<file path="src/rtl/parking_gate_ctrl.sv">
// Parking gate sequencer: decodes the two photo-sensors into single-cycle enter/exit pulses
// for the occupancy counter, drives the entry gate, and flags aborted or illegal passages.
module parking_gate_ctrl #(
    parameter  int TIMEOUT = 1000,
    localparam int TW      = $clog2(TIMEOUT + 1)
) (
    input  logic i_clk,
    input  logic i_rst_n,
    input  logic i_a,
    input  logic i_b,
    input  logic i_full,
    input  logic i_empty,
    output logic o_cen,
    output logic o_cex,
    output logic o_err,
    output logic o_gate_open,
    output logic o_busy
);

    typedef enum logic [2:0] {
        S_IDLE,
        S_E1,
        S_E2,
        S_E3,
        S_X1,
        S_X2,
        S_X3,
        S_WAIT_CLR
    } state_t;

    state_t          r_state;
    state_t          w_step_next;
    state_t          w_state_next;
    logic            r_a_meta;
    logic            r_a_s;
    logic            r_b_meta;
    logic            r_b_s;
    logic [TW-1:0]   r_timer;
    logic [1:0]      w_pat;
    logic            w_enter_done;
    logic            w_exit_done;
    logic            w_illegal;
    logic            w_timeout;
    logic            w_cen_d;
    logic            w_cex_d;
    logic            w_err_d;

    always_ff @(posedge i_clk or negedge i_rst_n) begin
        if (!i_rst_n) begin
            r_a_meta <= 1'b0;
            r_a_s    <= 1'b0;
            r_b_meta <= 1'b0;
            r_b_s    <= 1'b0;
        end else begin
            r_a_meta <= i_a;
            r_a_s    <= r_a_meta;
            r_b_meta <= i_b;
            r_b_s    <= r_b_meta;
        end
    end

    assign w_pat = {r_a_s, r_b_s};

    always_ff @(posedge i_clk or negedge i_rst_n) begin
        if (!i_rst_n) begin
            r_state <= S_IDLE;
        end else begin
            r_state <= w_state_next;
        end
    end

    // Stall timer only runs while a passage is in progress and the state holds.
    always_ff @(posedge i_clk or negedge i_rst_n) begin
        if (!i_rst_n) begin
            r_timer <= '0;
        end else if ((w_state_next != r_state) || (r_state == S_IDLE) || (r_state == S_WAIT_CLR)) begin
            r_timer <= '0;
        end else if (r_timer != '1) begin
            r_timer <= r_timer + 1'b1;
        end
    end

    always_comb begin
        w_step_next  = r_state;
        w_enter_done = 1'b0;
        w_exit_done  = 1'b0;
        w_illegal    = 1'b0;
        case (r_state)
            S_IDLE: begin
                case (w_pat)
                    2'b00:   w_step_next = S_IDLE;
                    2'b10:   w_step_next = S_E1;
                    2'b01:   w_step_next = S_X1;
                    default: begin w_step_next = S_WAIT_CLR; w_illegal = 1'b1; end
                endcase
            end
            S_E1: begin
                case (w_pat)
                    2'b10:   w_step_next = S_E1;
                    2'b11:   w_step_next = S_E2;
                    2'b00:   w_step_next = S_IDLE;
                    default: begin w_step_next = S_WAIT_CLR; w_illegal = 1'b1; end
                endcase
            end
            S_E2: begin
                case (w_pat)
                    2'b11:   w_step_next = S_E2;
                    2'b01:   w_step_next = S_E3;
                    2'b10:   w_step_next = S_E1;
                    default: begin w_step_next = S_WAIT_CLR; w_illegal = 1'b1; end
                endcase
            end
            S_E3: begin
                case (w_pat)
                    2'b01:   w_step_next = S_E3;
                    2'b00:   begin w_step_next = S_IDLE; w_enter_done = 1'b1; end
                    2'b11:   w_step_next = S_E2;
                    default: begin w_step_next = S_WAIT_CLR; w_illegal = 1'b1; end
                endcase
            end
            S_X1: begin
                case (w_pat)
                    2'b01:   w_step_next = S_X1;
                    2'b11:   w_step_next = S_X2;
                    2'b00:   w_step_next = S_IDLE;
                    default: begin w_step_next = S_WAIT_CLR; w_illegal = 1'b1; end
                endcase
            end
            S_X2: begin
                case (w_pat)
                    2'b11:   w_step_next = S_X2;
                    2'b10:   w_step_next = S_X3;
                    2'b01:   w_step_next = S_X1;
                    default: begin w_step_next = S_WAIT_CLR; w_illegal = 1'b1; end
                endcase
            end
            S_X3: begin
                case (w_pat)
                    2'b10:   w_step_next = S_X3;
                    2'b00:   begin w_step_next = S_IDLE; w_exit_done = 1'b1; end
                    2'b11:   w_step_next = S_X2;
                    default: begin w_step_next = S_WAIT_CLR; w_illegal = 1'b1; end
                endcase
            end
            S_WAIT_CLR: begin
                w_step_next = (w_pat == 2'b00) ? S_IDLE : S_WAIT_CLR;
            end
            default: begin
                w_step_next = S_WAIT_CLR;
                w_illegal   = 1'b1;
            end
        endcase

        // A stalled passage is abandoned only when the sensors give no other move this cycle.
        w_timeout = (r_state != S_IDLE) && (r_state != S_WAIT_CLR) &&
                    (w_step_next == r_state) && (r_timer == TW'(TIMEOUT - 1));
        w_state_next = w_timeout ? S_WAIT_CLR : w_step_next;
    end

    always_comb begin
        w_cen_d = w_enter_done && !i_full;
        w_cex_d = w_exit_done && !i_empty;
        w_err_d = w_illegal || w_timeout ||
                  (w_enter_done && i_full) || (w_exit_done && i_empty);
    end

    always_ff @(posedge i_clk or negedge i_rst_n) begin
        if (!i_rst_n) begin
            o_cen       <= 1'b0;
            o_cex       <= 1'b0;
            o_err       <= 1'b0;
            o_gate_open <= 1'b1;
        end else begin
            o_cen       <= w_cen_d;
            o_cex       <= w_cex_d;
            o_err       <= w_err_d;
            o_gate_open <= ~i_full;
        end
    end

    assign o_busy = (r_state != S_IDLE);

endmodule

</file>
<file path="config.mk">
export PLATFORM = ihp-sg13g2
export DESIGN_NAME = parking_gate_ctrl
export DESIGN_NICKNAME = d
export VERILOG_FILES = /design/src/rtl/parking_gate_ctrl.sv
export SDC_FILE = /design/constraint.sdc
export NUM_CORES = 1
export LEC_CHECK = 0
export ABC_AREA = 1
export BUFFER_PORTS_ARGS = -buffer_cell sg13g2_buf_2
export CAP_MARGIN = 20
export CORE_UTILIZATION = 50
export DETAILED_ROUTE_END_ITERATION = 7
export PLACE_DENSITY = 0.79
export SLEW_MARGIN = 10
export SYNTH_ARGS = -nofsm -noshare
export SYNTH_HDL_FRONTEND = slang
export SYNTH_SLANG_ARGS = --single-unit
</file>
<file path="constraint.sdc">
create_clock -name i_clk -period 2.25 [get_ports i_clk]
set_input_delay 0.1125 -clock i_clk [delete_from_list [all_inputs] [get_ports i_clk]]
set_output_delay 0.1125 -clock i_clk [all_outputs]
set_load 0.1 [all_outputs]
</file>
==> reports/qor.yml, run 1 <==
global_routing:
  grt_pass1_vias: 1115
  grt_overflow: 0
  antenna_found_initial: 0
  grt_usage_pct: 5.17
  grt_pass1_wl_um: 6050
  grt_max_degree: 9
worst_setup_path:
  startpoint_type: "flop"
  critPathLaunch: "r_state[0]"
  rr_worst_depth: 15
  reg2reg_setup_slack_ns: 0.52
  r2r_start: "r_state[0]"
  criticalPathCategory: "flop to flop"
  cp-end-kind: "flop"
  cp.required_ns: 2.33
  reg2reg_to: "r_timer[4]"
  arrival_ns: 1.81
  crit_fanout: 7
yosys:
  yosys-top-cells-count: "nand2_1, dfrbpq_1, nor3_1"
  synth_area_sq_mm: 0.00229
  postSynthCellCount: 163
  synth_top_area_share_pct: 44.9
  syn_nets: 169
  seq_area_frac_synth_pct: 44.9
  yosys.area.top_type: "dfrbpq_1"
  ys_types: 23
  ys_warn_count: 1
  synth-seq-cells: 21
  synthTopCellsByArea: "dfrbpq_1, nand2_1, nor3_1"
  syn_area_per_cell_sq_um: 14.1
  ys.flop_type: "dfrbpq_1"
  synth_most_common_cell: "nand2_1"
sta:
  fin_ws_ns: 0.525
  hold_viol_final: 0
  setup_violations: 0
  rsz0062_at_grt: "false"
  final.setup.tns_ns: 0
  min_period_over_period_pct: 76.7
  drv_fanout: 0
  finalMaxSlewViolations: 0
  worst_pin_slew_ns: 0.221
  max_freq_ghz: 0.580
  finalClockSkew_ns: 0.00607
  relSlewSlack_pct: 91.2
  min_period_ns: 1.73
flow_run:
  drv_cap: 0
worst_hold_path:
  whs_path_depth: 2
  hp-start: "i_empty"
  hold_class: "primary input to flop"
  hold_end: "o_cex"
place:
  place_congestion: 0.459
  place.detailed.hpwl_um: 2740
  placed_cell_area_sq_mm: 0.00236
  dpl_worst_slack_ns: 0.556
  io_buffers: 10
floorplanning:
  num_rows: 17
  start_util_pct: 53.1
  core_area_sq_mm: 0.00432
  io_pins: 11
  taps: 0
  dieWidth_um: 103
  die_area_sq_mm: 0.0105
  die_y_um: 103
outcome:
  outcome: "finished, final reports clean"
finish:
  utilization_pct: 57.3
  final_layout_size_suffix_gt1_share_pct: 18.6
  n_fill_cell: 246
  design_area_sq_mm: 0.00247
  nNetsFinal: 193
  antennaDiodeCount: 0
  area_growth_pct: 7.92
pwr:
  p_leak_nw: 125
  power_w: 0.00124
  ir_drop_uv: 2780
  power_per_cell_area_mw_per_mm2: 500
clock_network:
  ctsResizeCount: 0
  numCtsBuffers: 5
  clock-sinks: 21
  insertion_delay_ns: 0.20
  htreeDepth: 2
  cts-root-buf: "buf_2"
  clockBufferDepth: 2
  clk_pin_slew_ns: 0.06
  cts_tree: "built"
route:
  drt-pass1-iter-count: 4
  wl_metal4_um: 144
  wl_metal2_um: 1880
  vias_per_cell: 5.74
  routedWlPerCell_um: 18.4
  wirelength_um: 3470
  ant_nets: 0
  vias: 1079
  drc: 0
  routed.top_layer: "Metal4"
  wl_metal3_um: 1440
  drtIter0Drc: 65
[worst max-delay path by stage]
stage	endpoint	slack (ns)	cells after the start
2_1_floorplan	r_timer[1]	0.92	10
3_3_place_gp	r_timer[4]	0.62	15
3_5_place_dp	r_timer[4]	0.56	15
4_1_cts	r_timer[4]	0.54	15
5_1_grt	r_timer[1]	0.35	15
6_report	r_timer[4]	0.52	15
[report_power, final]
group / internal (W) / total [W] / switching (W)
Clock: 0.0000483 / 0.000127 / 0.0000782
Combinational: 0.000162 / 0.000507 / 0.000346
Sequential: 0.000568 / 0.000603 / 0.0000355
Total: 0.000777 / 0.00124 / 0.000460
[cell usage in the layout, fill, tap and decap left out, types with 3 or more instances in the layout]
cell type      instances
nand3_1               10
a21oi_1                5
nand2_1               38
nor2_1                14
xnor2_1                5
nand2_2                8
nor2b_1                3
buf_2                 15
dfrbpq_1              21
dlygate4sd3_1          3
buf_1                  7
nor2_2                 6
inv_1                 17
nand2b_1               6
nor3_1                15
o21ai_1                3
[state kept, by name, indices dropped and copies added, names as in the netlist]
signal	count
r_timer	10
r_state	3
o_cen	1
o_cex	1
o_err	1
o_gate_open	1
r_a_meta	1
r_a_s	1
r_b_meta	1
r_b_s	1
[logic make-up (layout without fill, tap and decap cells)]
group / after synthesis / after routing / synth area share (%)
simple gates: 107 / 107 / 40.1
flops: 21 / 21 / 44.9
buf+inv: 20 / 45 / 7.52
compound gates: 9 / 9 / 3.64
xor+xnor: 6 / 6 / 3.80
[final cells by class]
| cell class | count | area (sq um) | share of cell area (%) |
|---|---|---|---|
| inverters | 17 | 102 | 4.11 |
| clock buffers | 5 | 45.4 | 1.83 |
| repair buffers | 20 | 191 | 7.70 |
| multi-input cells | 122 | 1090 | 44.1 |
| flip-flops and latches | 21 | 1030 | 41.6 |
| clock inverters | 3 | 16.3 | 0.660 |
[routing by layer]
metal,up-vias,global-route usage (%)
Metal5,-,0
Metal4,0,0.0928
Metal3,32,7.84
Metal2,467,13.5
Metal1,580,-
[metrics by stage]
step	hold slack, ns	instances
detailed placement	0.187	177
global placement	0.187	177
finish	0.0519	188
floorplan	0.145	163
CTS	0.00769	187
global route	0.0363	188
[worst max-delay path, cell delays in order (launching register included)]
cell and delay, ns:
dfrbpq_1 0.25, buf_1 0.17, inv_1 0.11, nor3_1 0.13, nand2_1 0.07, nand2_1 0.08
nor2_1 0.05, nand2_1 0.05, a21oi_1 0.06, nor2_1 0.11, nand2_2 0.11, nand2b_1 0.07
nand2_1 0.07, nand2_2 0.05, buf_1 0.15, nor3_1 0.07
[repair_timing]
action | in CTS | in global routing
hold endpoints to repair | 2 | 1
setup buffers | 0 | 0
hold buffers | 2 | 1
setup endpoints to repair | 0 | 0
(Power assumes the default switching activity.)
==> run 2: changes to the inputs <==
==> constraint.sdc (replaced) <==
create_clock -name i_clk -period 1.7 [get_ports i_clk]
set_input_delay 0.085 -clock i_clk [delete_from_list [all_inputs] [get_ports i_clk]]
set_output_delay 0.085 -clock i_clk [all_outputs]
set_load 0.1 [all_outputs]
==> run 2 against run 1 <==
Compared with the run above:
- global-route usage rose by 0.49 points
- clock-buffer cell count did not move
- utilization rose by 1.3 points
- via count rose by 7.5%
- register-to-register slack got worse by 0.40 ns
- clock skew rose by 0.0021 ns
- setup slack got worse by 0.40 ns
- sequential share of layout area fell by 0.60 points
- sequential power rose by 35%
- design area rose by 2.3%
- worst hold slack improved by 0.082 ns
- highest routed layer unchanged
==> reports/qor.yml, run 2 (synthesis gave the netlist of run 1 again) <==
floorplanning:
  die_y_um: 103  # unchanged
  num_rows: 17  # unchanged
  start_util_pct: 53.1  # unchanged
  dieWidth_um: 103  # unchanged
  taps: 0  # unchanged
  io_pins: 11  # unchanged
  die_area_sq_mm: 0.0105  # unchanged
  core_area_sq_mm: 0.00432  # unchanged
place:
  io_buffers: 10  # unchanged
  place.detailed.hpwl_um: 2930  # +7.1%
  place_congestion: 0.459  # about the same
finish:
  final_layout_size_suffix_gt1_share_pct: 23.4  # +4.8 points
  layout_common_cells: "nand2_1, buf_2, inv_1"
  area_growth_pct: 10.5
  antennaDiodeCount: 0  # unchanged
  largest_reg_flops: 10  # unchanged
  top_register: "r_timer"
  n_fill_cell: 247  # +0.41%
  final_common_cell: "nand2_1"
  reg_top3: "r_timer: 10 flops, r_state: 3 flops"
  nNetsFinal: 197  # +2.1%
worst_hold_path:
  hold_class: "primary input to asynchronous set/reset pin"
sta:
  worst_pin_slew_ns: 0.244  # +0.0233 ns
  hold_viol_final: 0  # unchanged
  max_freq_ghz: 0.636  # +9.7%
  min_period_ns: 1.57  # -0.152 ns
  finalMaxSlewViolations: 0  # unchanged
  min_period_over_period_pct: 92.5  # +16 points
  setup_violations: 0  # unchanged
  drv_fanout: 0  # unchanged
  relSlewSlack_pct: 90.3  # -0.93 points
  finalClockSkew_ns: 0.00814  # +0.00207 ns
  whs_ns: 0.134  # +0.0821 ns
worst_setup_path:
  cp-end-kind: "flop"
  reg2reg_to: "r_timer[1]"
  crit_path_frequent_cell: "nand2_1"
  cp_slowest_stage_delay_ns: 0.25  # about the same
  cp_cell_sequence: "inv_1 > nor3_1 > nand2_1 > nand2_1 > nor2_1 > nand2_1 > a21oi_1 > nor2_1 > nand2_2 > nand2b_1 > nand2_1 > nand2_2 > buf_2 > nor3_1"
  rr_worst_depth: 14  # -1
  reg2reg_setup_slack_ns: 0.13  # -0.40 ns
  criticalPathCategory: "flop to flop"
  cp_top_family: "simple AND/OR/NAND/NOR gates"
  crit_fanout: 7  # unchanged
  cp_slowest_cell: "dfrbpq_2"
  arrival_ns: 1.66  # -0.15 ns
  startpoint_type: "flop"
  r2r_start: "r_state[0]"
  worst-path-buf-inv: 2  # -1
  cp.required_ns: 1.79  # -0.54 ns
clock_network:
  cts_tree: "built"
  clock-sinks: 21  # unchanged
  numCtsBuffers: 5  # unchanged
  htreeDepth: 2  # unchanged
  cts-root-buf: "buf_2"
  clockBufferDepth: 2  # unchanged
  insertion_delay_ns: 0.20  # about the same
  clk_pin_slew_ns: 0.07  # about the same
flow_run:
  drv_cap: 0  # unchanged
pwr:
  ir_drop_uv: 9890  # +260%
  power_w: 0.00173  # +40%
  power_per_cell_area_mw_per_mm2: 683  # +37%
  p_leak_nw: 122  # -2.4%
global_routing:
  grt_pass1_vias: 1116  # +0.090%
  grt_overflow: 0  # unchanged
  antenna_found_initial: 0  # unchanged
  grt_max_degree: 9  # unchanged
  grt_pass1_wl_um: 6630  # +9.6%
  grt_usage_pct: 5.67  # +0.49 points
route:
  drtIter0Drc: 95  # +46%
  vias: 1160  # +7.5%
  ant_nets: 0  # unchanged
  drc: 0  # unchanged
  vias_per_cell: 6.04  # +5.3%
  drt-pass1-iter-count: 4  # unchanged
  wirelength_um: 3960  # +14%
  routedWlPerCell_um: 20.6  # +12%
outcome:
  outcome: "finished, final reports clean"
-- run 2: cell count changes in the layout (fill, tap and decap cells not counted), sizes merged --
cell	delta
buf	+3
dlygate4sd3	+1
-- run 2: routing by layer --
| metal | share of wire [%] | up-vias | routed length [um] | track usage (%) |
|---|---|---|---|---|
| Metal1 | - | 590 | - | - |
| Metal2 | 52 | 513 | 2070 | 15.5 |
| Metal3 | 41 | 57 | 1620 | 8.22 |
| Metal4 | 6.8 | 0 | 270 | 0 |
| Metal5 | 0 | - | 0 | 0 |
-- run 2: repair_timing --
item,CTS,global route
hold buffers,4,0
setup buffers,0,3
gates resized for setup,0,9
endpoints found under the hold margin,4,0
endpoints found under the setup margin,0,10
-- run 2: layout make-up --
cell class                 instances  area [sq um]  share of cell area, %
multi-input combinational        122          1090                   43.2
timing repair buffer              24           236                   9.32
clock buffer                       5          45.4                   1.79
inverter                          17           102                   4.01
sequential                        21          1040                   41.0
clock inverter                     3          16.3                  0.645
-- run 2: worst max-delay path by stage --
stage	start	end	cells past startpoint
floorplan	r_state[2]	r_timer[1]	10
global placement	r_state[1]	r_timer[4]	16
detailed placement	r_state[1]	r_timer[1]	15
CTS	r_state[1]	r_timer[2]	15
global route	r_state[0]	r_timer[3]	15
finish	r_state[0]	r_timer[1]	14
-- run 2: metrics by stage --
step / instance area [sq um] / TNS [ns] / utilization, % / cells / setup slack, ns
2_1_floorplan: 2290 / 0 / - / 163 / 0.373
3_3_place_gp: 2360 / 0 / 54.7 / 177 / 0.152
3_5_place_dp: 2360 / 0 / 54.7 / 177 / 0.0968
4_1_cts: 2490 / 0 / 57.6 / 189 / 0.0526
5_1_grt: 2530 / -0.0228 / 58.6 / 192 / -0.0116
6_report: 2530 / 0 / 58.6 / 192 / 0.127
-- run 2: where the power goes --
part           switching, W  internal (W)
Clock              0.000115     0.0000643
Combinational      0.000490      0.000246
Sequential        0.0000550      0.000758
Total              0.000660       0.00107
==> run 3: changes to the inputs <==
--- a/config.mk
+++ b/config.mk
@@ -8,9 +8,11 @@
 export ABC_AREA = 1
 export BUFFER_PORTS_ARGS = -buffer_cell sg13g2_buf_2
 export CAP_MARGIN = 20
-export CORE_UTILIZATION = 50
+export CELL_PAD_IN_SITES_DETAIL_PLACEMENT = 0
+export CELL_PAD_IN_SITES_GLOBAL_PLACEMENT = 2
+export CORE_UTILIZATION = 30
 export DETAILED_ROUTE_END_ITERATION = 7
-export PLACE_DENSITY = 0.79
+export PLACE_DENSITY = 0.75
 export SLEW_MARGIN = 10
 export SYNTH_ARGS = -nofsm -noshare
 export SYNTH_HDL_FRONTEND = slang
==> run 3 against run 2 <==
Compared with the run above:
- clock-buffer cell count did not move
- sequential share of layout area fell by 0.51 points
- register-to-register slack improved by 0.08 ns
- worst hold slack improved by 0.0019 ns
- largest cell class unchanged
==> reports/qor.yml, run 3 (synthesis gave the netlist of run 1 again) <==
place:
  io_buffers: 10  # unchanged
  place.detailed.hpwl_um: 3000  # +2.4%
  dp_cells: 178  # +0.56%
  place_congestion: 0.447  # -2.5%
  dpl_worst_slack_ns: 0.155  # +0.0582 ns
sta:
  max_freq_ghz: 0.668  # +5.1%
  worst_pin_slew_ns: 0.235  # -0.00917 ns
  fin_ws_ns: 0.202  # +0.0757 ns
  finalClockSkew_ns: 0.00334  # -0.00480 ns
  drv_fanout: 0  # unchanged
  finalMaxSlewViolations: 0  # unchanged
  min_period_over_period_pct: 88.1  # -4.5 points
  min_period_ns: 1.50  # -0.0757 ns
  hold_viol_final: 0  # unchanged
  final.setup.tns_ns: 0  # unchanged
  rsz0062_at_grt: "false"
  relSlewSlack_pct: 90.6  # +0.37 points
  setup_violations: 0  # unchanged
worst_setup_path:
  cp-end-kind: "flop"
  cp_slowest_cell: "dfrbpq_1"
  criticalPathCategory: "flop to flop"
  cp_cell_sequence: "nor2_2 > inv_4 > nand3_1 > nor2b_2 > nand2_1 > nand2_1 > nand2_1 > nor2_1 > nand2_2 > nand2b_1 > nand2_1 > nand2_2 > buf_2 > nor3_1"
  cp.required_ns: 1.78  # about the same
  startpoint_type: "flop"
  crit_fanout: 8  # +1
  crit_path_frequent_cell: "nand2_1"
  cp_slowest_stage_delay_ns: 0.25  # about the same
  arrival_ns: 1.57  # -0.09 ns
pwr:
  p_leak_nw: 298  # +140%
  power_per_cell_area_mw_per_mm2: 687  # +0.61%
  ir_drop_uv: 12000  # +21%
floorplanning:
  die_area_sq_mm: 0.0150  # +42%
  num_rows: 22  # +5
  taps: 0  # unchanged
  io_pins: 11  # unchanged
  start_util_pct: 31.7  # -21 points
  die_y_um: 122  # +19%
  core_area_sq_mm: 0.00722  # +67%
  dieWidth_um: 122  # +19%
flow_run:
  drv_cap: 0  # unchanged
route:
  vias_per_cell: 5.57  # -7.8%
  drc: 0  # unchanged
  drtIter0Drc: 106  # +12%
  wl_metal3_um: 1560  # -3.8%
  wl_metal4_um: 65  # -76%
  routedWlPerCell_um: 20.2  # -2.1%
  vias: 1064  # -8.3%
  ant_nets: 0  # unchanged
  drt-pass1-iter-count: 4  # unchanged
  wl_metal2_um: 2230  # +7.9%
  wirelength_um: 3860  # -2.6%
clock_network:
  cts_tree: "built"
  clk_pin_slew_ns: 0.04  # -0.03 ns
  insertion_delay_ns: 0.19  # about the same
  htreeDepth: 2  # unchanged
  clockBufferDepth: 2  # unchanged
  numCtsBuffers: 5  # unchanged
  clock-sinks: 21  # unchanged
  cts-root-buf: "buf_4"
global_routing:
  grt_pass1_vias: 1100  # -1.4%
  grt_overflow: 0  # unchanged
  grt_pass1_wl_um: 6420  # -3.3%
  antenna_found_initial: 0  # unchanged
  grt_max_degree: 9  # unchanged
  grt_usage_pct: 3.82  # -1.8 points
finish:
  instances_no_fill: 191  # -0.52%
  reg_top3: "r_timer: 10 flops, r_state: 3 flops"
  top_register: "r_timer"
  area_growth_pct: 11.2
  layout_common_cells: "nand2_1, dfrbpq_1, inv_1"
  final_common_cell: "nand2_1"
  nNetsFinal: 196  # -0.51%
  antennaDiodeCount: 0  # unchanged
  largest_reg_flops: 10  # unchanged
  utilization_pct: 35.3  # -23 points
  final_layout_size_suffix_gt1_share_pct: 22.0  # -1.4 points
outcome:
  outcome: "finished, final reports clean"
worst_hold_path:
  hold_class: "primary input to asynchronous set/reset pin"
[run 3: cell types whose count changed in the layout (fill, tap and decap cells not counted)]
cell,delta
nor3_1,-1
buf_1,-1
nand2_2,-1
nor3_2,+1
nand2_1,+1
dfrbpq_1,+3
dfrbpq_2,-3
buf_4,+5
buf_2,-5
[run 3: path summary, 6_finish.rpt]
path	slack (ns)	from	endpoint	cells past startpoint
worst max-delay path	0.20	r_b_s	r_timer[1]	14
worst min-delay path	0.14	i_rst_n	r_timer[9]	1
worst max register to register	0.20	r_b_s	r_timer[1]	14
worst min register to register	0.20	r_a_meta	r_a_s	0
max in group asynchronous	1.26	i_rst_n	r_timer[4]	2
min in group i_clk	0.20	r_a_meta	r_a_s	0
[run 3: critical path: cells and delay by family, from the launching register on]
kind	cells	cell delay [ns]
buf+inv	2	0.18
simple gates	12	0.96
flops	1	0.25
[run 3: routing by layer]
metal	vias up	global-route usage (%)	share of wire, %
Metal2	467	10.3	58
Metal1	587	-	-
Metal5	-	0	0
Metal4	0	0	1.7
Metal3	10	5.62	40
[run 3: what timing repair did]
action,in CTS,in global routing
gates resized for setup,0,4
endpoints found under the hold margin,3,1
hold buffers,3,1
setup buffers,0,1
endpoints found under the setup margin,0,10
[run 3: stage by stage]
step	power [W]	cell area, sq um	hold WS [ns]
floorplan	0.00135	2290	0.117
global placement	0.00150	2370	0.176
detailed placement	0.00149	2370	0.176
CTS	0.00173	2510	0.00556
global route	0.00186	2550	0.140
finish	0.00175	2550	0.136
[run 3: layout make-up]
cell class,count,area (sq um)
clock buffer,5,72.6
clock inverter,3,16.3
fill,489,4680
inverter,17,102
multi-input combinational,122,1100
sequential,21,1030
timing repair buffer,23,229
[run 3: where the power goes]
| group | switching, W | internal [W] |
|---|---|---|
| Sequential | 0.0000428 | 0.000759 |
| Combinational | 0.000476 | 0.000244 |
| Clock | 0.000116 | 0.000114 |
